The PDK used here is ASAP7 with modified .lib files: the timing, capacitance and power values were changed, while the .lef, .gds and wire RC files are unchanged. All results below are for the modified .lib, and differ from what the original PDK gives.

--- config.mk ---
export PLATFORM = asap7
export DESIGN_NAME = param_adjust
export DESIGN_NICKNAME = d
export VERILOG_FILES = /design/src/rtl/param_adjust_pkg.sv /design/src/rtl/param_adjust_btn_cond.sv /design/src/rtl/param_adjust.sv
export SDC_FILE = /design/constraint.sdc
export NUM_CORES = 1
export LEC_CHECK = 0
export BC_NLDM_LIB_FILES = /design/modified/asap7sc7p5t_AO_RVT_FF_nldm_211120.lib /design/modified/asap7sc7p5t_INVBUF_RVT_FF_nldm_220122.lib /design/modified/asap7sc7p5t_OA_RVT_FF_nldm_211120.lib /design/modified/asap7sc7p5t_SIMPLE_RVT_FF_nldm_211120.lib /design/modified/asap7sc7p5t_SEQ_RVT_FF_nldm_220123.lib
export BUFFER_PORTS_ARGS = -buffer_cell BUFx2_ASAP7_75t_R
export CELL_PAD_IN_SITES_DETAIL_PLACEMENT = 0
export CELL_PAD_IN_SITES_GLOBAL_PLACEMENT = 1
export CORE_MARGIN = 1.2
export CORE_UTILIZATION = 28
export CORNER = BC
export CTS_BUF_LIST = BUFx16f_ASAP7_75t_R
export DETAILED_ROUTE_END_ITERATION = 8
export PLACE_DENSITY = 0.46
export SYNTH_ARGS = -nofsm -noshare
export SYNTH_HDL_FRONTEND = slang
export SYNTH_SLANG_ARGS = --single-unit
--- constraint.sdc ---
# times in ps, capacitances in fF
create_clock -name clk -period 210 [get_ports clk]
set_input_delay 31.5 -clock clk [delete_from_list [all_inputs] [get_ports clk]]
set_output_delay 31.5 -clock clk [all_outputs]
set_load 2 [all_outputs]
--- src/rtl/param_adjust_pkg.sv ---
// Shared set-point constants and target-select helper for the parameter adjust path.
`timescale 1ns/1ps
package param_adjust_pkg;

    // Set-point format shared with the generator and display stages
    localparam int unsigned SP_W        = 4;
    localparam int unsigned SP_FREC_MAX = 9;
    localparam int unsigned SP_COR_MAX  = 9;
    localparam int unsigned SP_FREC_RST = 0;
    localparam int unsigned SP_COR_RST  = 0;

    // Button timing from the 100 MHz board clock: 5 ms debounce, 250 ms repeat
    localparam int unsigned SP_CLK_HZ      = 100_000_000;
    localparam int unsigned SP_DB_CYCLES   = SP_CLK_HZ / 200;
    localparam int unsigned SP_RPT_CYCLES  = SP_CLK_HZ / 4;

    typedef enum logic [1:0] {
        TGT_NONE,
        TGT_FREC,
        TGT_COR
    } target_e;

    // Exactly one selector enable picks a target; none or both means no target
    function automatic target_e sel_target(input logic frec_en, input logic cor_en);
        case ({frec_en, cor_en})
            2'b10:   return TGT_FREC;
            2'b01:   return TGT_COR;
            default: return TGT_NONE;
        endcase
    endfunction

endpackage

--- src/rtl/param_adjust_btn_cond.sv ---
// Pushbutton conditioner: 2-FF sync, debounce, rising-edge step and auto-repeat.
`timescale 1ns/1ps
module btn_cond
    import param_adjust_pkg::*;
#(
    parameter int unsigned DB_CYCLES  = SP_DB_CYCLES,
    parameter int unsigned RPT_CYCLES = SP_RPT_CYCLES
) (
    input  logic clk,
    input  logic rst_n,
    input  logic btn,
    output logic step
);

    localparam int unsigned DBW = $clog2(DB_CYCLES);
    localparam int unsigned RPW = $clog2(RPT_CYCLES);
    localparam logic [DBW-1:0] DB_LAST  = DBW'(DB_CYCLES - 1);
    localparam logic [RPW-1:0] RPT_LAST = RPW'(RPT_CYCLES - 1);

    logic           s1;
    logic           s2;
    logic           lvl;
    logic [DBW-1:0] db_cnt;
    logic [RPW-1:0] rpt_cnt;

    // Bring the raw button into the clock domain
    always_ff @(posedge clk or negedge rst_n) begin
        if (!rst_n) begin
            s1 <= 1'b0;
            s2 <= 1'b0;
        end else begin
            s1 <= btn;
            s2 <= s1;
        end
    end

    // Debounce the synced level, emit a step on the press and every repeat period while held
    always_ff @(posedge clk or negedge rst_n) begin
        if (!rst_n) begin
            lvl     <= 1'b0;
            db_cnt  <= '0;
            rpt_cnt <= '0;
            step    <= 1'b0;
        end else begin
            step <= 1'b0;

            if (s2 == lvl) begin
                db_cnt <= '0;
            end else if (db_cnt == DB_LAST) begin
                db_cnt <= '0;
                lvl    <= s2;
                step   <= s2;
            end else begin
                db_cnt <= db_cnt + DBW'(1);
            end

            // The repeat counter starts on the cycle after the debounced rise,
            // so the first repeat lands RPT_CYCLES after the initial step
            if (!lvl) begin
                rpt_cnt <= '0;
            end else if (rpt_cnt == RPT_LAST) begin
                rpt_cnt <= '0;
                step    <= 1'b1;
            end else begin
                rpt_cnt <= rpt_cnt + RPW'(1);
            end
        end
    end

endmodule

--- src/rtl/param_adjust.sv ---
// Frequency/current set-point adjust: button conditioning, target select, saturating step.
`timescale 1ns/1ps
module param_adjust
    import param_adjust_pkg::*;
#(
    parameter int unsigned W          = SP_W,
    parameter int unsigned FREC_MAX   = SP_FREC_MAX,
    parameter int unsigned COR_MAX    = SP_COR_MAX,
    parameter int unsigned FREC_RST   = SP_FREC_RST,
    parameter int unsigned COR_RST    = SP_COR_RST,
    parameter int unsigned DB_CYCLES  = SP_DB_CYCLES,
    parameter int unsigned RPT_CYCLES = SP_RPT_CYCLES
) (
    input  logic         clk,
    input  logic         rst_n,
    input  logic         frec_en,
    input  logic         cor_en,
    input  logic         btn_up,
    input  logic         btn_down,
    output logic [W-1:0] frec_val,
    output logic [W-1:0] cor_val,
    output logic         upd
);

    localparam logic [W-1:0] FMAX = W'(FREC_MAX);
    localparam logic [W-1:0] CMAX = W'(COR_MAX);
    localparam logic [W-1:0] FRST = W'(FREC_RST);
    localparam logic [W-1:0] CRST = W'(COR_RST);

    logic         step_up;
    logic         step_dn;
    logic [W-1:0] frec_nxt;
    logic [W-1:0] cor_nxt;
    logic         chg_nxt;
    logic         chg;
    target_e      tgt;

    btn_cond #(.DB_CYCLES(DB_CYCLES), .RPT_CYCLES(RPT_CYCLES)) u_up (
        .clk   (clk),
        .rst_n (rst_n),
        .btn   (btn_up),
        .step  (step_up)
    );

    btn_cond #(.DB_CYCLES(DB_CYCLES), .RPT_CYCLES(RPT_CYCLES)) u_down (
        .clk   (clk),
        .rst_n (rst_n),
        .btn   (btn_down),
        .step  (step_dn)
    );

    // Apply a single up or down step to the selected set-point, saturating at the limits
    always_comb begin
        frec_nxt = frec_val;
        cor_nxt  = cor_val;
        chg_nxt  = 1'b0;
        tgt      = sel_target(frec_en, cor_en);
        if (step_up ^ step_dn) begin
            case (tgt)
                TGT_FREC: begin
                    if (step_up && frec_val != FMAX) begin
                        frec_nxt = frec_val + W'(1);
                        chg_nxt  = 1'b1;
                    end else if (step_dn && frec_val != '0) begin
                        frec_nxt = frec_val - W'(1);
                        chg_nxt  = 1'b1;
                    end
                end
                TGT_COR: begin
                    if (step_up && cor_val != CMAX) begin
                        cor_nxt = cor_val + W'(1);
                        chg_nxt = 1'b1;
                    end else if (step_dn && cor_val != '0) begin
                        cor_nxt = cor_val - W'(1);
                        chg_nxt = 1'b1;
                    end
                end
                default: ;
            endcase
        end
    end

    // Set-point registers; upd trails the change by one cycle
    always_ff @(posedge clk or negedge rst_n) begin
        if (!rst_n) begin
            frec_val <= FRST;
            cor_val  <= CRST;
            chg      <= 1'b0;
            upd      <= 1'b0;
        end else begin
            frec_val <= frec_nxt;
            cor_val  <= cor_nxt;
            chg      <= chg_nxt;
            upd      <= chg;
        end
    end

endmodule

--- asap7_excerpts/config.mk ---
# From asap7/config.mk (excerpt)
# A value set with ?= is a default, which the design's own settings replace.
export DONT_USE_CELLS          = *x1p*_ASAP7* *xp*_ASAP7*
export DONT_USE_CELLS          += SDF* ICG*
export PLACE_DENSITY ?= 0.60
export MIN_ROUTING_LAYER       ?= M2
export MIN_CLK_ROUTING_LAYER   ?= M4
export MAX_ROUTING_LAYER       ?= M7
--- asap7_excerpts/tech.lef ---
# From asap7/lef/asap7_tech_1x_201209.lef (excerpt)
LAYER M1
  TYPE ROUTING ;
  DIRECTION VERTICAL ;
  PITCH 0.036 ;
  WIDTH 0.018 ;
END M1
LAYER M2
  TYPE ROUTING ;
  DIRECTION HORIZONTAL ;
  WIDTH 0.018 ;
  PITCH 0.045 0.036 ;
END M2
LAYER M3
  TYPE ROUTING ;
  DIRECTION VERTICAL ;
  PITCH 0.036 ;
  WIDTH 0.018 ;
END M3
LAYER M4
  TYPE ROUTING ;
  DIRECTION HORIZONTAL ;
  PITCH 0.048 ;
  WIDTH 0.024 ;
END M4
LAYER M5
  TYPE ROUTING ;
  DIRECTION VERTICAL ;
  PITCH 0.048 ;
  WIDTH 0.024 ;
END M5
LAYER M6
  TYPE ROUTING ;
  DIRECTION HORIZONTAL ;
  PITCH 0.064 ;
  WIDTH 0.032 ;
END M6
LAYER M7
  TYPE ROUTING ;
  DIRECTION VERTICAL ;
  PITCH 0.064 ;
  WIDTH 0.032 ;
  TYPE ROUTING ;
  DIRECTION VERTICAL ;
END M7
# From asap7/lef/asap7sc7p5t_28_R_1x_220121a.lef (excerpt)
SITE asap7sc7p5t
  CLASS CORE ;
  SIZE 0.054 BY 0.270 ;
END asap7sc7p5t
--- asap7_excerpts/setRC.tcl ---
# From asap7/setRC.tcl (excerpt)
# kohm/um and fF/um, for estimates until the routed wires are extracted.
set_layer_rc -layer M2 -resistance 4.62311E-02 -capacitance 1.84542E-01
set_layer_rc -layer M3 -resistance 3.63251E-02 -capacitance 1.53955E-01
set_layer_rc -layer M4 -resistance 2.03083E-02 -capacitance 1.89434E-01
set_layer_rc -layer M5 -resistance 1.93005E-02 -capacitance 1.71593E-01
set_layer_rc -layer M6 -resistance 1.18619E-02 -capacitance 1.76146E-01
set_layer_rc -layer M7 -resistance 1.25311E-02 -capacitance 1.47030E-01
set_wire_rc -signal -resistance 3.23151E-02 -capacitance 1.73323E-01
set_wire_rc -clock -resistance 5.13971E-02 -capacitance 1.44549E-01
--- asap7_excerpts/modified/cells.lib ---
/* modified .lib: these are not the original PDK's values */
/* An excerpt, not the whole library; the values are the modified ones that the flow read. It holds,
   for a selection of cell families, the type with the most instances after synthesis (run 1). Some
   cells of the worst setup path after layout (run 1) are included. Some of that path's arcs have
   their delay table, with only the index points near the path's slews and loads. The other tables
   are samples, cut to their first index points. All files have the units and conditions of the
   first. Everything else is left out. */
/* /design/modified/asap7sc7p5t_AO_RVT_FF_nldm_211120.lib (modified) */
library (asap7sc7p5t_AO_RVT_FF_nldm_211120) {
  delay_model : table_lookup;
  capacitive_load_unit (1,ff);
  leakage_power_unit : "1pW";
  time_unit : "1ps";
  voltage_unit : "1V";
  nom_voltage : 0.77;
  lu_table_template (delay_template_7x7_x1) {
    variable_1 : input_net_transition;
    variable_2 : total_output_net_capacitance;
  }
  cell (AOI21x1_ASAP7_75t_R) {
    area : 0.11664;
    leakage_power () {
      value : 117.957;
    }
    pin (Y) {
      direction : output;
      function : "(!A1 * !B) + (!A2 * !B)";
      max_capacitance : 23.04;
      timing () {
        related_pin : "A1";
        timing_sense : negative_unate;
        timing_type : combinational;
        cell_rise (delay_template_7x7_x1) {
          index_1 ("5, 10, 20");
          index_2 ("0.36, 0.72");
          values ( \
            "5.25196, 6.16385", \
            "6.07935, 7.09308", \
            "7.21134, 8.37861" \
          );
        }
      }
    }
    pin (A1) {
      direction : input;
      capacitance : 1.1902;
    }
    pin (A2) {
      direction : input;
      capacitance : 1.04618;
    }
    pin (B) {
      direction : input;
      capacitance : 1.19196;
    }
  }
}
/* /design/modified/asap7sc7p5t_INVBUF_RVT_FF_nldm_220122.lib (modified) */
library (asap7sc7p5t_INVBUF_RVT_FF_nldm_211120) {
  lu_table_template (delay_template_7x7_x1) {
    variable_1 : input_net_transition;
    variable_2 : total_output_net_capacitance;
  }
  cell (BUFx2_ASAP7_75t_R) {
    area : 0.0729;
    leakage_power () {
      value : 90.4577;
    }
    pin (Y) {
      direction : output;
      function : "A";
      max_capacitance : 92.16;
      timing () {
        related_pin : "A";
        timing_sense : positive_unate;
        timing_type : combinational;
        cell_rise (delay_template_7x7_x1) {
          index_1 ("5, 10, 20");
          index_2 ("1.44, 2.88");
          values ( \
            "8.59811, 10.1477", \
            "9.63125, 11.1769", \
            "11.4622, 12.9981" \
          );
        }
      }
    }
    pin (A) {
      direction : input;
      capacitance : 0.571272;
    }
  }
  cell (INVx1_ASAP7_75t_R) {
    area : 0.04374;
    leakage_power () {
      value : 50.2289;
    }
    pin (Y) {
      direction : output;
      function : "!A";
      max_capacitance : 46.08;
      timing () {
        related_pin : "A";
        timing_sense : negative_unate;
        timing_type : combinational;
        cell_rise (delay_template_7x7_x1) {
          index_1 ("5, 10, 20");
          index_2 ("0.72, 1.44");
          values ( \
            "3.75808, 5.18704", \
            "4.82754, 6.40386", \
            "6.34103, 8.43486" \
          );
        }
      }
    }
    pin (A) {
      direction : input;
      capacitance : 0.772599;
    }
  }
}
/* /design/modified/asap7sc7p5t_OA_RVT_FF_nldm_211120.lib (modified) */
library (asap7sc7p5t_OA_RVT_FF_nldm_211120) {
  lu_table_template (delay_template_7x7_x1) {
    variable_1 : input_net_transition;
    variable_2 : total_output_net_capacitance;
  }
  power_lut_template (power_template_7x7_x1) {
    variable_1 : input_transition_time;
    variable_2 : total_output_net_capacitance;
  }
  cell (OA21x2_ASAP7_75t_R) {
    area : 0.10206;
    pin (Y) {
      direction : output;
      function : "(A1 * B) + (A2 * B)";
      max_capacitance : 92.16;
      timing () {
        related_pin : "A1";
        timing_sense : positive_unate;
        timing_type : combinational;
        cell_fall (delay_template_7x7_x1) {
          index_1 ("20, 40, 80");
          index_2 ("1.44, 2.88");
          values ( \
            "12.3554, 13.8638", \
            "14.4758, 16.0332", \
            "17.6965, 19.3377" \
          );
        }
      }
    }
    pin (A1) {
      direction : input;
      capacitance : 0.593623;
    }
    pin (A2) {
      direction : input;
      capacitance : 0.62255;
    }
    pin (B) {
      direction : input;
      capacitance : 0.610868;
    }
  }
  cell (OAI21x1_ASAP7_75t_R) {
    area : 0.11664;
    leakage_power () {
      value : 101.648;
    }
    pin (Y) {
      direction : output;
      function : "(!A1 * !A2) + (!B)";
      max_capacitance : 46.08;
      internal_power () {
        related_pin : "B";
        when : "(!A1 * A2)";
        rise_power (power_template_7x7_x1) {
          index_1 ("5, 10");
          index_2 ("0.72, 1.44");
          values ( \
            "0.412465, 0.42044", \
            "0.402909, 0.407722" \
          );
        }
      }
    }
    pin (A1) {
      direction : input;
      capacitance : 1.18964;
    }
    pin (A2) {
      direction : input;
      capacitance : 1.03576;
    }
    pin (B) {
      direction : input;
      capacitance : 1.32373;
    }
  }
}
/* /design/modified/asap7sc7p5t_SIMPLE_RVT_FF_nldm_211120.lib (modified) */
library (asap7sc7p5t_SIMPLE_RVT_FF_nldm_250407) {
  lu_table_template (delay_template_7x7) {
    variable_1 : input_net_transition;
    variable_2 : total_output_net_capacitance;
  }
  power_lut_template (power_template_7x7) {
    variable_1 : input_transition_time;
    variable_2 : total_output_net_capacitance;
  }
  cell (AND3x1_ASAP7_75t_R) {
    area : 0.08748;
    cell_leakage_power : 86.4063;
    leakage_power () {
      value : 86.4063;
    }
    pin (Y) {
      direction : output;
      function : "(A * B * C)";
      max_capacitance : 46.08;
      timing () {
        related_pin : "A";
        timing_sense : positive_unate;
        timing_type : combinational;
        cell_rise (delay_template_7x7) {
          index_1 ("5, 10");
          index_2 ("0.72, 1.44, 2.88");
          values ( \
            "12.1861, 14.1667, 17.5486", \
            "13.1577, 15.1272, 18.5039" \
          );
        }
      }
      internal_power () {
        related_pin : "C";
        rise_power (power_template_7x7) {
          index_1 ("5, 10");
          index_2 ("0.72, 1.44, 2.88");
          values ( \
            "0.26073, 0.26781, 0.276355", \
            "0.253042, 0.260046, 0.268617" \
          );
        }
      }
    }
    pin (A) {
      direction : input;
      capacitance : 0.633722;
    }
    pin (B) {
      direction : input;
      capacitance : 0.594074;
    }
    pin (C) {
      direction : input;
      capacitance : 0.626054;
    }
  }
  cell (NAND2x1_ASAP7_75t_R) {
    area : 0.08748;
    cell_leakage_power : 153.348;
    leakage_power () {
      value : 153.348;
    }
    pin (Y) {
      direction : output;
      function : "(!A) + (!B)";
      max_capacitance : 46.08;
      timing () {
        related_pin : "A";
        timing_sense : negative_unate;
        timing_type : combinational;
        cell_rise (delay_template_7x7) {
          index_1 ("5, 10");
          index_2 ("0.72, 1.44, 2.88");
          values ( \
            "7.52229, 9.46448, 13.2398", \
            "9.11216, 11.066, 14.867" \
          );
        }
      }
    }
    pin (A) {
      direction : input;
      capacitance : 1.19767;
    }
    pin (B) {
      direction : input;
      capacitance : 1.19941;
    }
  }
  cell (NOR2x1_ASAP7_75t_R) {
    area : 0.08748;
    cell_leakage_power : 79.8188;
    leakage_power () {
      value : 79.8188;
    }
    pin (Y) {
      direction : output;
      function : "(!A * !B)";
      max_capacitance : 46.08;
    }
    pin (A) {
      direction : input;
      capacitance : 1.00228;
    }
    pin (B) {
      direction : input;
      capacitance : 1.01585;
    }
  }
  cell (NOR3x1_ASAP7_75t_R) {
    area : 0.16038;
    pin (Y) {
      direction : output;
      function : "(!A * !B * !C)";
      max_capacitance : 46.08;
      timing () {
        related_pin : "C";
        timing_sense : negative_unate;
        timing_type : combinational;
        cell_rise (delay_template_7x7) {
          index_1 ("5, 10");
          index_2 ("0.72, 1.44");
          values ( \
            "9.31968, 11.382", \
            "10.5385, 12.6216" \
          );
        }
      }
    }
    pin (A) {
      direction : input;
      capacitance : 1.32041;
    }
    pin (B) {
      direction : input;
      capacitance : 1.28477;
    }
    pin (C) {
      direction : input;
      capacitance : 1.24862;
    }
  }
  cell (OR3x1_ASAP7_75t_R) {
    area : 0.08748;
    cell_leakage_power : 123.771;
    leakage_power () {
      value : 123.771;
    }
    pin (Y) {
      direction : output;
      function : "(A) + (B) + (C)";
      max_capacitance : 46.08;
      timing () {
        related_pin : "B";
        timing_sense : positive_unate;
        timing_type : combinational;
        cell_fall (delay_template_7x7) {
          index_1 ("10, 20, 40, 80");
          index_2 ("5.76, 11.52, 23.04");
          values ( \
            "19.6548, 27.4531, 42.6863", \
            "20.9128, 28.7124, 43.9433", \
            "23.1189, 30.9622, 46.2091", \
            "26.4135, 34.3545, 49.6802" \
          );
        }
      }
    }
    pin (A) {
      direction : input;
      capacitance : 0.588326;
    }
    pin (B) {
      direction : input;
      capacitance : 0.551868;
    }
    pin (C) {
      direction : input;
      capacitance : 0.581641;
    }
  }
  cell (OR5x1_ASAP7_75t_R) {
    area : 0.11664;
    pin (Y) {
      direction : output;
      function : "(A) + (B) + (C) + (D) + (E)";
      max_capacitance : 46.08;
      timing () {
        related_pin : "E";
        timing_sense : positive_unate;
        timing_type : combinational;
        cell_fall (delay_template_7x7) {
          index_1 ("20, 40");
          index_2 ("2.88, 5.76, 11.52, 23.04");
          values ( \
            "24.0103, 28.8449, 37.2428, 52.804", \
            "25.377, 30.2297, 38.632, 54.1999" \
          );
        }
      }
    }
    pin (A) {
      direction : input;
      capacitance : 0.510606;
    }
    pin (B) {
      direction : input;
      capacitance : 0.47023;
    }
    pin (C) {
      direction : input;
      capacitance : 0.468427;
    }
    pin (D) {
      direction : input;
      capacitance : 0.468792;
    }
    pin (E) {
      direction : input;
      capacitance : 0.505484;
    }
  }
  cell (TIEHIx1_ASAP7_75t_R) {
    area : 0.04374;
    cell_leakage_power : 1.56537;
    leakage_power () {
      value : 1.56537;
    }
    pin (H) {
      direction : output;
      function : "1";
    }
  }
  cell (XNOR2x2_ASAP7_75t_R) {
    area : 0.16038;
    cell_leakage_power : 194.5;
    leakage_power () {
      value : 194.5;
    }
    pin (Y) {
      direction : output;
      function : "(A * B) + (!A * !B)";
      max_capacitance : 92.16;
      timing () {
        related_pin : "A";
        timing_sense : non_unate;
        timing_type : combinational;
        cell_rise (delay_template_7x7) {
          index_1 ("5, 10, 20");
          index_2 ("1.44, 2.88, 5.76");
          values ( \
            "18.2471, 20.2424, 23.8247", \
            "19.2638, 21.2639, 24.8426", \
            "21.0434, 23.0409, 26.6288" \
          );
        }
      }
    }
    pin (A) {
      direction : input;
      capacitance : 1.0606;
    }
    pin (B) {
      direction : input;
      capacitance : 0.994053;
    }
  }
}
/* /design/modified/asap7sc7p5t_SEQ_RVT_FF_nldm_220123.lib (modified) */
library (asap7sc7p5t_SEQ_RVT_FF_nldm_220123) {
  lu_table_template (delay_template_7x7) {
    variable_1 : input_net_transition;
    variable_2 : total_output_net_capacitance;
  }
  power_lut_template (passive_power_template_7x1) {
    variable_1 : input_transition_time;
  }
  cell (DFFASRHQNx1_ASAP7_75t_R) {
    area : 0.37908;
    leakage_power () {
      value : 430.916;
    }
    pin (QN) {
      direction : output;
      function : "IQN";
      max_capacitance : 46.08;
      timing () {
        related_pin : "CLK";
        timing_sense : non_unate;
        timing_type : rising_edge;
        cell_fall (delay_template_7x7) {
          index_1 ("5, 10");
          index_2 ("2.88, 5.76");
          values ( \
            "50.4971, 60.9011", \
            "52.1581, 62.5589" \
          );
        }
      }
    }
    pin (CLK) {
      direction : input;
      capacitance : 0.633972;
      internal_power () {
        when : "(!D * !RESETN * !SETN * !QN)";
        rise_power (passive_power_template_7x1) {
          index_1 ("5, 10");
          values ( \
            "0.26091, 0.257135" \
          );
        }
      }
    }
    pin (D) {
      direction : input;
      capacitance : 0.785521;
    }
    pin (RESETN) {
      direction : input;
      capacitance : 1.01167;
    }
    pin (SETN) {
      direction : input;
      capacitance : 1.46722;
    }
    ff (IQN,IQNN) {
      clear : "!SETN";
      clocked_on : "CLK";
      next_state : "!D";
      preset : "!RESETN";
    }
  }
}
Results with the modified .lib:
### Word-level counts from Yosys, hierarchy flattened

Index checks and enable logic that the tools add are counted.

| storage, ports and cells | value |
|---|---|
| register bits | 106 |
| input port bits | 6 |
| output and inout bits | 9 |
| logic and storage cells | 78 |

| cells by class | value |
|---|---|
| add/sub/neg operators | 8 |
| eq/ne operators | 12 |
| mux-type cells | 27 |
| bitwise operators | 3 |
| reductions and logical operators | 12 |

Operators with widths:

| operator | count |
|---|---|
| $mux W25 | 4 |
| $mux W19 | 4 |
| $add A25 B1 Y25 const B | 2 |
| $eq A25 B25 Y1 const B | 2 |
| $add A19 B1 Y19 const B | 2 |
| $eq A19 B19 Y1 const B | 2 |
| $mux W4 | 4 |
| $mux W1 | 13 |
| $add A4 B1 Y4 const B | 2 |
| $ne A4 B4 Y1 const B | 2 |
| $reduce_bool A4 Y1 | 2 |
| $sub A4 B1 Y4 const B | 2 |
| $reduce_and A3 Y1 | 2 |
| $eq A2 B1 Y1 const B | 2 |
| $eq A2 B2 Y1 const B | 2 |
| $logic_and A1 B1 Y1 | 4 |
| $pmux W2 S2 | 1 |
| $reduce_and A2 Y1 | 2 |
| $reduce_bool A2 Y1 | 2 |
| $eq A1 B1 Y1 | 2 |
| $not A1 Y1 | 2 |
| $pmux W1 S2 | 1 |
| $xor A1 B1 Y1 | 1 |

### Depth between registers and ports, before layout

Gate-level depths: netlist (run 1).

| logic depth | value |
|---|---|
| depth in word-level cells | 6 |
| gate-level depth with buffers | 6 |

### By module

From an unflattened synthesis (run 1), not the netlist that was laid out.

| second synthesis, totals | value |
|---|---|
| cells, all modules | 568 |
| area, all modules | 87.830 um2 |

Modules (own cells, without submodules):

| module | times used | cells each | area an instance (um2) | sequential area each (um2) |
|---|---|---|---|---|
| btn_cond at u_up | 1 | 251 | 39.293 | 18.196 |
| btn_cond at u_down | 1 | 246 | 38.695 | 18.196 |
| param_adjust | 1 | 71 | 9.842 | 3.791 |

### Worst setup path before layout (run 1)

OpenSTA, ideal clock, no wires.

| timing path | value |
|---|---|
| path kind | register -> register |
| start point | register u_down.db_cnt[0] |
| end point | register u_down.db_cnt[12] |
| data arrival time | 133.3 ps |
| setup slack | 61.0 ps |
| stages on the path, launching flop included | 6 |
| buffers on the path | 1 |
| clock period less this slack | 149.0 ps |
| path through | DFFASRHQNx1 > OR5x1 > BUFx3 > OR4x1 > XOR2x2 > AND2x2 |

| between the ends | value |
|---|---|
| longest elaborated chain between the ends | 3 |
| elaborated cells between the ends (all ways) | 4 |

RTL lines:

| what | RTL line | RTL |
|---|---|---|
| from (decl) | param_adjust_btn_cond.sv:23 | `logic [DBW-1:0] db_cnt;` |
| from (signal assigned) | param_adjust_btn_cond.sv:54 | `db_cnt <= db_cnt + DBW'(1);` |
| $add A19 B1 Y19 or $eq A19 B19 Y1 (tied branches) | param_adjust_btn_cond.sv:54, param_adjust_btn_cond.sv:49 |  |
| $mux W19 (*) | param_adjust_btn_cond.sv:49 | `end else if (db_cnt == DB_LAST) begin` |
| $mux W19 (*) | param_adjust_btn_cond.sv:47 | `if (s2 == lvl) begin` |

Mark *: on every way between the ends. The rest lies on a longest branch, timed or not.
A chain may end at the register's enable or synchronous reset.

### Worst setup path in the final report (run 1)

| timing path | value |
|---|---|
| start point | register u_down.rpt_cnt[0] |
| end point | register u_down.rpt_cnt[17] |

| between the ends | value |
|---|---|
| longest elaborated chain between the ends | 3 |
| elaborated cells between the ends (all ways) | 4 |

RTL lines:

| what | RTL line | RTL |
|---|---|---|
| from (decl) | param_adjust_btn_cond.sv:24 | `logic [RPW-1:0] rpt_cnt;` |
| from (signal assigned) | param_adjust_btn_cond.sv:65 | `rpt_cnt <= rpt_cnt + RPW'(1);` |
| $add A25 B1 Y25 or $eq A25 B25 Y1 (tied branches) | param_adjust_btn_cond.sv:65, param_adjust_btn_cond.sv:61 |  |
| $mux W25 (*) | param_adjust_btn_cond.sv:61 | `end else if (rpt_cnt == RPT_LAST) begin` |
| $mux W25 (*) | param_adjust_btn_cond.sv:59 | `if (!lvl) begin` |

Marks and branches as above.

### Use of the excerpt's cells after synthesis (run 1)

Cells by type:

| cell type | count | area of all instances (um2) |
|---|---|---|
| DFFASRHQNx1 | 106 | 40.182 |
| INVx1 | 44 | 1.925 |
| AND3x1 | 39 | 3.412 |
| OAI21x1 | 38 | 4.432 |
| OR3x1 | 38 | 3.324 |
| NAND2x1 | 29 | 2.537 |
| BUFx2 | 18 | 1.312 |
| OR5x1 | 17 | 1.983 |
| XNOR2x2 | 13 | 2.085 |
| OA21x2 | 11 | 1.123 |
| NOR2x1 | 10 | 0.875 |
| NOR3x1 | 8 | 1.283 |
| AOI21x1 | 7 | 0.816 |
| TIEHIx1 | 1 | 0.044 |
| other types (18) | 139 | 16.242 |
| total | 518 | 81.575 |

### Worst setup path after layout (run 1), arc by arc

Extracted parasitics: loads include the wires, and delays are computed at the effective capacitance, not at the whole load.

| start of the path | value |
|---|---|
| path kind | register -> register |
| launch clock arrival | 25.5 ps |

Arcs:

| cell type | arc | edges | wire delay to the input (ps) | slew at the input (ps) | load capacitance (fF) | cell delay (ps) | arrival at the output (ps) |
|---|---|---|---|---|---|---|---|
| DFFASRHQNx1 | CLK->QN | rise->fall | 0.0 | 7.8 | 4.28 | 56.3 | 81.9 |
| OR5x1 | E->Y | fall->fall | 0.4 | 38.1 | 8.30 | 33.2 | 115.5 |
| OR3x1 | B->Y | fall->fall | 1.1 | 29.9 | 18.55 | 35.9 | 152.5 |
| OA21x2 | A1->Y | fall->fall | 5.7 | 62.0 | 1.26 | 16.0 | 174.3 |
| NOR3x1 | C->Y | fall->rise | 0.0 | 5.4 | 0.84 | 9.7 | 184.1 |

| end of the path | value |
|---|---|
| data arrival time | 184.1 ps |
| data required time | 219.6 ps |
| setup slack | 35.5 ps |

Results with the modified .lib:
==> results of run 1 <==
==> power by group through the flow <==
stage / Clock (mW) / Combinational, mW / Sequential (mW)
2_1_floorplan: 0 / 0.0363 / 0.362
3_3_place_gp: 0 / 0.0624 / 0.362
3_5_place_dp: 0 / 0.0626 / 0.362
4_1_cts: 0.777 / 0.0633 / 0.357
5_1_grt: 0.800 / 0.0678 / 0.356
6_report: 0.760 / 0.0628 / 0.356
==> sequential cells by signal, summed over array words and instances, names as in the netlist, 4 cells and up <==
name / cells
u_up.rpt_cnt: 25
u_up.db_cnt: 19
u_down.rpt_cnt: 25
u_down.db_cnt: 19
cor_val: 4
frec_val: 4
==> routing by layer <==
layer / vias to the layer above / global-route usage, % / wire (µm)
M5: 0 / 1.08 / 16
M3: 153 / 9.12 / 708
M2: 3062 / 11.7 / 661
M6: 0 / 0 / 0
M1: 1969 / - / -
M4: 13 / 1.18 / 71
M7: - / 0 / 0
==> synthesized netlist by cell type <==
master and number:
NOR2x1 10, OA31x2 2, OR3x4 1, BUFx3 4
AND2x2 17, AND4x1 4, OR2x2 20, AND3x1 39
AOI211x1 2, OA211x2 30, BUFx6f 1, NAND2x1 29
AO31x2 5, AO21x1 6, NOR3x2 1, AND4x2 2
INVx1 44, TIEHIx1 1, OA221x2 1, OR4x1 28
OAI21x1 38, XNOR2x1 1, AND5x1 1, OR3x1 38
OA21x2 11, NOR3x1 8, XOR2x2 13, XNOR2x2 13
OR5x1 17, AOI21x1 7, BUFx2 18, DFFASRHQNx1 106
==> placed cells by master (no fill, tap or decap), drive strengths merged, types with 20 or more instances in the layout <==
| cell | instances |
|---|---|
| DFFASRHQN | 106 |
| TIEHI | 106 |
| INV | 48 |
| AND3 | 39 |
| OR3 | 39 |
| OAI21 | 38 |
| BUF | 37 |
| OA211 | 30 |
| NAND2 | 29 |
| OR4 | 28 |
| OR2 | 20 |
==> final cells by class <==
| type | count | area [µm²] | share of cell area (%) |
|---|---|---|---|
| Multi-Input combinational cell | 344 | 37.6 | 40.1 |
| Inverter | 44 | 1.92 | 2.05 |
| Sequential cell | 106 | 40.2 | 42.8 |
| Clock inverter | 4 | 0.204 | 0.217 |
| Tap cell | 124 | 3.62 | 3.85 |
| Clock buffer | 11 | 3.53 | 3.76 |
| Tie cell | 106 | 4.64 | 4.94 |
| Timing Repair Buffer | 26 | 2.16 | 2.30 |
==> through the flow <==
step	instance area, µm²	instances	hold slack (ps)	utilization, %
CTS	93.9	765	5.27	33.0
detailed placement	90.0	748	28.4	31.6
finish	93.9	765	5.69	33.0
floorplan	86.2	623	13.2	-
global route	93.9	765	4.74	33.0
global placement	90.0	748	28.4	31.6
==> final timing paths <==
kind                                      end               from  slack [ps]
max                        u_down.rpt_cnt[17]  u_down.rpt_cnt[0]          35
min                                   u_up.s1             btn_up           6
max reg2reg                u_down.rpt_cnt[17]  u_down.rpt_cnt[0]          35
min reg2reg                               upd                chg          32
max in group asynchronous   u_down.db_cnt[18]              rst_n         138
min in group asynchronous                 upd              rst_n           7
==> kinds of logic (layout without fill, tap and decap cells) <==
logic type             Yosys count  in the layout  synth area share [%]
flip-flops                     106            106                  49.3
other                            1            106                0.0536
buffers and inverters           67             85                  4.58
AND/OR/NAND/NOR                215            215                  25.4
AO/OA/AOI/OAI                  102            102                  15.4
XOR/XNOR                        27             27                  5.33
==> what timing repair did <==
item / CTS / global route
endpoints found under the hold margin: 2 / 0
hold buffers: 2 / 0
endpoints found under the setup margin: 0 / 0
==> worst max-delay path, stage by stage (launching register included) <==
cell         delay [ps]
DFFASRHQNx1          56
OR5x1                33
OR3x1                36
OA21x2               16
NOR3x1               10
==> out/results.ini, run 1 <==
[drt]
vias = 5197
vias_per_cell = 6.79
ant_nets = 0
drc = 0
dr.pass1.iters = 4
finalWirelength_um = 1460
drt_iter0_drc = 128
wl_per_cell_um = 1.90

[final_layout]
areaGrowthSynthToFinish_pct = 15.1
fillerInstances = 1321
drive_gt1_share_pct = 24.0
fin_nets = 643
n_antenna_cell = 0

[pwr]
p_sw_uw = 397
peakVddDrop_v = 0.00682
clkPwrFrac_pct = 64.5
swShare_pct = 33.7
power.total_mw = 1.18
intPower_uw = 782
combPwrFrac_pct = 5.3
p_leak_nw = 67.7
p_per_area_mw_per_mm2 = 12600
power.share.sequential_pct = 30.2

[floorplanning]
start_util_pct = 28.6
die_y_um = 19.5
die_w_um = 19.5
rows = 62
dieArea_um2 = 379
io_pins = 15
core-area_um2 = 285

[setup_path]
cp_max_fo = 20
cp.arrival_ps = 184
r2r_cells = 4
worstSetupStartpointType = flop
required_ps = 220
crit_type = flop to flop
end_kind = flop

[sta]
drv_slew = 0
skew_ps = 4.02
grt_setup_unrepaired = false
fmax_mhz = 5730
min_period_over_period_pct = 83.1
hold_violations = 0
fin_setup_tns_ps = 0
tightest_slew_ps = 101
setup_ws_ps = 35.5
post-route-min-period_ps = 175
finalSetupViolCount = 0
timing.max_slew.rel_slack_pct = 68.5

[cts]
cts_root_buf = BUFx16f
post-cts-setup-buffers = 0
cts_tree = built
cts_buffer_depth = 2
h-tree-depth = 3
numCtsBuffers = 9
worstSkewPairLatency_ps = 27
clkTransAtPathRegs_ps = 12
cts.sinks = 106
cts.repair.resized = 0

[synthesis]
synth-seq-cells = 106
ys_warn_count = 1
syn_area_per_cell_um2 = 0.157
synth_area_um2 = 81.6
postSynthCellCount = 518
yosysTopAreaCell = DFFASRHQNx1
ys_types = 32
ys_seq_area_share_pct = 49.3
synth_area_leaders = DFFASRHQNx1, OAI21x1, OA211x2
synth_top_area_share_pct = 49.3

[placement]
hpwl_um = 1020
place_ws_ps = 39.3
routabilityCongestion = 0.501
io_buffers = 14

[global_routing]
track_usage_pct = 4.72
grt_start_max_net_pins = 35
overflow = 0
grt_pass1_wl_um = 2380
grt_pass1_vias = 4684

[flow_run]
cap_violations = 0

[hold_path]
hold_depth = 2
min_path_type = primary input to flop

[status]
status = finished clean

Power figures use the tool's default switching activity.
==> run 2: changes to the inputs <==
--- a/config.mk
+++ b/config.mk
@@ -5,6 +5,7 @@
 export SDC_FILE = /design/constraint.sdc
 export NUM_CORES = 1
 export LEC_CHECK = 0
+export ABC_AREA = 1
 export BC_NLDM_LIB_FILES = /design/modified/asap7sc7p5t_AO_RVT_FF_nldm_211120.lib /design/modified/asap7sc7p5t_INVBUF_RVT_FF_nldm_220122.lib /design/modified/asap7sc7p5t_OA_RVT_FF_nldm_211120.lib /design/modified/asap7sc7p5t_SIMPLE_RVT_FF_nldm_211120.lib /design/modified/asap7sc7p5t_SEQ_RVT_FF_nldm_220123.lib
 export BUFFER_PORTS_ARGS = -buffer_cell BUFx2_ASAP7_75t_R
 export CELL_PAD_IN_SITES_DETAIL_PLACEMENT = 0
@@ -14,7 +15,7 @@
 export CORNER = BC
 export CTS_BUF_LIST = BUFx16f_ASAP7_75t_R
 export DETAILED_ROUTE_END_ITERATION = 8
-export PLACE_DENSITY = 0.46
+export PLACE_DENSITY = 0.49
 export SYNTH_ARGS = -nofsm -noshare
 export SYNTH_HDL_FRONTEND = slang
 export SYNTH_SLANG_ARGS = --single-unit
==> constraint.sdc (replaced) <==
# times in ps, capacitances in fF
create_clock -name clk -period 150 [get_ports clk]
set_input_delay 22.5 -clock clk [delete_from_list [all_inputs] [get_ports clk]]
set_output_delay 22.5 -clock clk [all_outputs]
set_load 2 [all_outputs]
Results with the modified .lib:
==> run 2 against run 1 <==
  * The flow now finishes with violations (setup timing)
  * Maximum frequency up 16%
  * Synthesized area up 5.6%
  * Sequential cell count unchanged
  * Critical path depth up 3
  * Sequential power up 39%
  * Utilization up 2.5 points
  * Critical endpoint is now u_down.db_cnt[16]
  * Largest power group unchanged
==> out/results.ini, run 2 <==
[status]
status = finished with violations
violations = setup timing

[drt]
wl_m3_um = 852
drc = 0
vias = 6022
drt_iter0_drc = 130
dr.pass1.iters = 3
finalWirelength_um = 1680
vias_per_cell = 6.22
route.m4.wl_um = 70
wl_m2_um = 728
ant_nets = 0
wl_per_cell_um = 1.73

[setup_path]
required_ps = 162
worstSetupStartpointType = flop
r2r_cells = 7
end_kind = flop
cp_slowest_cell = DFFASRHQNx1
rr_startpoint = u_down.db_cnt[0]
cp_max_fo = 5
crit_type = flop to flop
ff2ff_setup_slack_ps = -0.02
r2r_end = u_down.db_cnt[16]
slowest_delay_ps = 47
critical_path.top_delay_family = simple AND/OR/NAND/NOR gates
worst-path-buf-inv = 2
cp_cell_sequence = NOR2x1 > NAND2x1 > BUFx3 > OR5x1 > BUFx6f > OR3x1 > AOI21x1
cp.arrival_ps = 162

[cts]
worstSkewPairLatency_ps = 29
cts_tree = built
clkTransAtPathRegs_ps = 14
cts_buffer_depth = 2
numCtsBuffers = 9
h-tree-depth = 3
cts_root_buf = BUFx16f
cts.sinks = 106

[sta]
fin_setup_tns_ps = -0.0192
post-route-min-period_ps = 150
timing.max_slew.rel_slack_pct = 71.4
finalSetupViolCount = 1
tightest_slew_ps = 91.6
drv_slew = 0
min_period_over_period_pct = 100
fin_worst_hold_slack_ps = 1.57
setup_ws_ps = -0.0192
grt_setup_unrepaired = true
fmax_mhz = 6670
hold_violations = 0
skew_ps = 4.27

[final_layout]
fin_area_um2 = 107
n_antenna_cell = 0
top_regs = u_down.rpt_cnt x25, u_up.rpt_cnt x25
fillerInstances = 1484
fin_cells = 968
areaGrowthSynthToFinish_pct = 24.5
final_cell_mix = DFFASRHQNx1, TIEHIx1, BUFx3
drive_gt1_share_pct = 28.0
fin_nets = 841

[global_routing]
grt_start_max_net_pins = 36
grtUsagem2_pct = 12.6
globalRoute.busiestLayer = M2
grt_pass1_vias = 5675
use_m3_pct = 11.0
track_usage_pct = 5.35
grt_pass1_wl_um = 2750
grt_util_m4_pct = 1.33
overflow = 0

[placement]
routabilityCongestion = 0.555
dpl_cell_area_um2 = 102
hpwl_um = 1260
io_buffers = 14
dp_cells = 939

[pwr]
p_leak_nw = 90.1
power.total_mw = 1.67
p_per_area_mw_per_mm2 = 15600
peakVddDrop_v = 0.00875

[synthesis]
ys_seq_area_share_pct = 46.6
syn_area_per_cell_um2 = 0.140
async_flop_share_pct = 100
ys_warn_count = 1
synth.most_common_cell = DFFASRHQNx1
postSynthCellCount = 617
synth_area_leaders = DFFASRHQNx1, OR4x1, OAI21x1
netlist_top_cells_count = DFFASRHQNx1, INVx1, OR4x1
synth_top_area_share_pct = 46.6
synth-seq-cells = 106
yosysTopAreaCell = DFFASRHQNx1
ys_types = 22
synth_area_um2 = 86.2
ys.flop_type = DFFASRHQNx1

[floorplanning]
dieArea_um2 = 398
core-area_um2 = 302
start_util_pct = 28.5
io_pins = 15
die_w_um = 19.9
die_y_um = 19.9
rows = 64

[flow_run]
cap_violations = 0

[hold_path]
min_path_type = primary input to asynchronous set/reset pin

-- run 2: area by class of cell --
class / count / area, µm² / area share (%)
repair buffers: 119 / 10.3 / 9.57
multi-input cells: 395 / 40.5 / 37.8
inverters: 98 / 4.32 / 4.02
well taps: 128 / 3.73 / 3.48
clock buffers: 10 / 3.21 / 2.99
tie cells: 106 / 4.64 / 4.32
flip-flops and latches: 106 / 40.2 / 37.5
clock inverters: 6 / 0.408 / 0.380
-- run 2: where the power goes --
group / switching, mW / internal (mW) / leakage [nW]
logic: 0.104 / 0.0396 / 61.9
registers: 0.00653 / 0.488 / 24.4
clock network: 0.492 / 0.543 / 3.79
total: 0.603 / 1.07 / 90.1
-- run 2: worst max path at each step --
| stage | end | depth (start not counted) | from | slack (ps) |
|---|---|---|---|---|
| finish | u_down.db_cnt[16] | 7 | u_down.db_cnt[0] | -0.02 |
| global placement | u_down.db_cnt[16] | 7 | u_down.db_cnt[0] | -2 |
| detailed placement | u_down.db_cnt[17] | 7 | u_down.db_cnt[0] | -4 |
| global route | u_down.db_cnt[17] | 7 | u_down.db_cnt[1] | -5 |
| floorplan | u_down.db_cnt[13] | 6 | u_down.db_cnt[0] | -3 |
| CTS | u_down.db_cnt[17] | 7 | u_down.db_cnt[0] | -0.4 |
-- run 2: what timing repair did --
item                                    4_1_cts  5_1_grt
cloned                                        0        0
hold buffers                                  4        0
endpoints found under the setup margin       11       13
gates resized for setup                       1        5
pin swaps                                     0       12
endpoints found under the hold margin         2        0
setup buffers                                 2        7
-- run 2: cells by family (layout without fill, tap and decap cells) --
| group | count (synthesis) | count (layout) | synth area share, % |
|---|---|---|---|
| AO/OA/AOI/OAI | 91 | 91 | 11.8 |
| XOR/XNOR | 31 | 31 | 5.77 |
| buffers and inverters | 115 | 233 | 6.45 |
| flip-flops | 106 | 106 | 46.6 |
| other | 1 | 106 | 0.0508 |
| AND/OR/NAND/NOR | 273 | 273 | 29.3 |
-- run 2: routing by layer --
| layer | vias to the layer above | share of wire, % |
|---|---|---|
| M4 | 19 | 4.2 |
| M7 | - | 0 |
| M2 | 3461 | 43 |
| M1 | 2386 | - |
| M3 | 156 | 51 |
| M6 | 0 | 0 |
| M5 | 0 | 1.4 |
-- run 2: metrics by stage --
stage	setup slack, ps	utilization, %
2_1_floorplan	-2.68	-
3_3_place_gp	-2.49	33.9
3_5_place_dp	-3.88	33.9
4_1_cts	-0.427	35.2
5_1_grt	-5.26	35.5
6_report	-0.0192	35.5
==> run 3: changes to the inputs <==
--- a/config.mk
+++ b/config.mk
@@ -16,6 +16,7 @@
 export CTS_BUF_LIST = BUFx16f_ASAP7_75t_R
 export DETAILED_ROUTE_END_ITERATION = 8
 export PLACE_DENSITY = 0.49
+export REMOVE_ABC_BUFFERS = 1
 export SYNTH_ARGS = -nofsm -noshare
 export SYNTH_HDL_FRONTEND = slang
 export SYNTH_SLANG_ARGS = --single-unit
Results with the modified .lib:
==> run 3 against run 2 <==
  * The run now ends clean
  * Non-clock buffer count increased by 2
  * Design area increased by 0.22%
  * Count of clock-buffer cells in the layout increased by 1
  * Total power increased by 3.2%
  * Worst setup slack improved by 1.5 ps
  * Global-route usage increased by 0.13 points
  * Critical path depth decreased by 1
  * Via count decreased by 0.33%
  * Critical path type unchanged
==> out/results.ini, run 3 (same netlist as run 2, synthesis figures left out) <==
[status]
status = finished clean

[sta]
tightest_slew_ps = 94.4
hold_violations = 0
grt_setup_unrepaired = true
timing.max_slew.rel_slack_pct = 70.5
finalSetupViolCount = 0
fmax_mhz = 6730
skew_ps = 2.75
min_period_over_period_pct = 99.0
fin_setup_tns_ps = 0
drv_slew = 0
post-route-min-period_ps = 149
setup_ws_ps = 1.44

[flow_run]
cap_violations = 0

[setup_path]
r2r_end = u_down.db_cnt[13]
cp_max_fo = 6
r2r_cells = 6
cp.arrival_ps = 159
worstSetupStartpointType = flop
end_kind = flop
ff2ff_setup_slack_ps = 1
rr_startpoint = u_down.db_cnt[0]
crit_type = flop to flop
required_ps = 161

[drt]
drt_iter0_drc = 108
wl_per_cell_um = 1.75
vias = 6002
vias_per_cell = 6.19
drc = 0
ant_nets = 0
finalWirelength_um = 1690
dr.pass1.iters = 3

[pwr]
power.share.sequential_pct = 28.7
clkPwrFrac_pct = 63.0
intPower_mw = 1.12
swShare_pct = 35.2
p_per_area_mw_per_mm2 = 16100
power.total_mw = 1.73
peakVddDrop_v = 0.00775
p_sw_uw = 608
combPwrFrac_pct = 8.3
p_leak_nw = 90.1

[cts]
h-tree-depth = 3
cts_tree = built
worstSkewPairLatency_ps = 28
cts.sinks = 106
clkTransAtPathRegs_ps = 9
numCtsBuffers = 9
cts_buffer_depth = 2
cts_root_buf = BUFx16f

[final_layout]
multiInputGateArea_um2 = 40.4
fin_area_um2 = 108
fin_nets = 843
regArea_um2 = 40.2
fin_cells = 970
top_regs = u_down.rpt_cnt x25, u_up.rpt_cnt x25
areaGrowthSynthToFinish_pct = 24.8
final_cell_mix = DFFASRHQNx1, TIEHIx1, BUFx3
fillerInstances = 1483
n_antenna_cell = 0
drive_gt1_share_pct = 27.6

[floorplanning]
io_pins = 15
core-area_um2 = 302
die_w_um = 19.9
die_y_um = 19.9
rows = 64
start_util_pct = 28.5
dieArea_um2 = 398

[global_routing]
grtUsagem2_pct = 12.6
grt_start_max_net_pins = 33
overflow = 0
grt_pass1_vias = 5791
globalRoute.busiestLayer = M2
use_m3_pct = 11.3
grt_pass1_wl_um = 2810
track_usage_pct = 5.48
grt_util_m4_pct = 1.71

[placement]
io_buffers = 14
dp_cells = 937
dpl_cell_area_um2 = 102
place_ws_ps = -5.51
hpwl_um = 1270
routabilityCongestion = 0.543

[hold_path]
min_path_type = primary input to asynchronous set/reset pin

[run 3: cell count changes in the layout (fill, tap and decap cells not counted), moves of 2 or more]
cell,delta
OR4x1,+2
BUFx3,+2
INVx2,-2
OR4x2,-2
[run 3: power groups by stage]
stage	combinational, mW	sequential, mW	clock (mW)
3_3_place_gp	0.136	0.505	0
3_5_place_dp	0.137	0.505	0
2_1_floorplan	0.0773	0.510	0
6_report	0.143	0.496	1.09
4_1_cts	0.142	0.497	1.12
5_1_grt	0.153	0.496	1.14
[run 3: timing repair]
action,4_1_cts,5_1_grt
hold buffers,5,0
pin swaps,0,9
gates resized for setup,1,2
hold endpoints to repair,4,0
endpoints found under the setup margin,5,8
setup buffers,2,10
[run 3: worst max path at each step]
stage / start / end / slack (ps) / cells past startpoint
floorplan: frec_val[1] / frec_val[0] / -21 / 5
global placement: u_down.db_cnt[0] / u_down.db_cnt[13] / -5 / 6
detailed placement: u_down.db_cnt[0] / u_down.db_cnt[13] / -6 / 6
CTS: u_down.db_cnt[0] / u_down.db_cnt[13] / -0.4 / 6
global route: u_down.db_cnt[0] / u_down.db_cnt[13] / -3 / 6
finish: u_down.db_cnt[0] / u_down.db_cnt[13] / 1 / 6
[run 3: per-layer routing]
| layer | vias to the layer above | wire length [µm] | part of all wire (%) |
|---|---|---|---|
| M7 | - | 0 | 0 |
| M6 | 0 | 0 | 0 |
| M5 | 0 | 16 | 0.94 |
| M4 | 14 | 77 | 4.5 |
| M3 | 119 | 858 | 51 |
| M2 | 3479 | 741 | 44 |
| M1 | 2390 | - | - |
[run 3: area by class of cell]
| cell class | count | area share [%] |
|---|---|---|
| timing repair buffer | 121 | 9.64 |
| clock buffer | 11 | 3.28 |
| tie | 106 | 4.31 |
| tap | 128 | 3.47 |
| inverter | 98 | 4.01 |
| clock inverter | 5 | 0.298 |
| multi-input combinational | 395 | 37.6 |
| sequential | 106 | 37.4 |
[run 3: critical path: stages (launching register included)]
cell and delay [ps]:
DFFASRHQNx1 47, NOR2x1 15, NAND2x1 10, BUFx3 11
OR5x2 22, XOR2x2 18, NOR2x1 8
[run 3: stage by stage]
step	utilization, %	hold WS (ps)
final	35.6	5.22
after floorplan	-	4.24
after global routing	35.6	4.54
after CTS	35.3	2.48
after global placement	33.8	19.4
after detailed placement	33.8	19.4
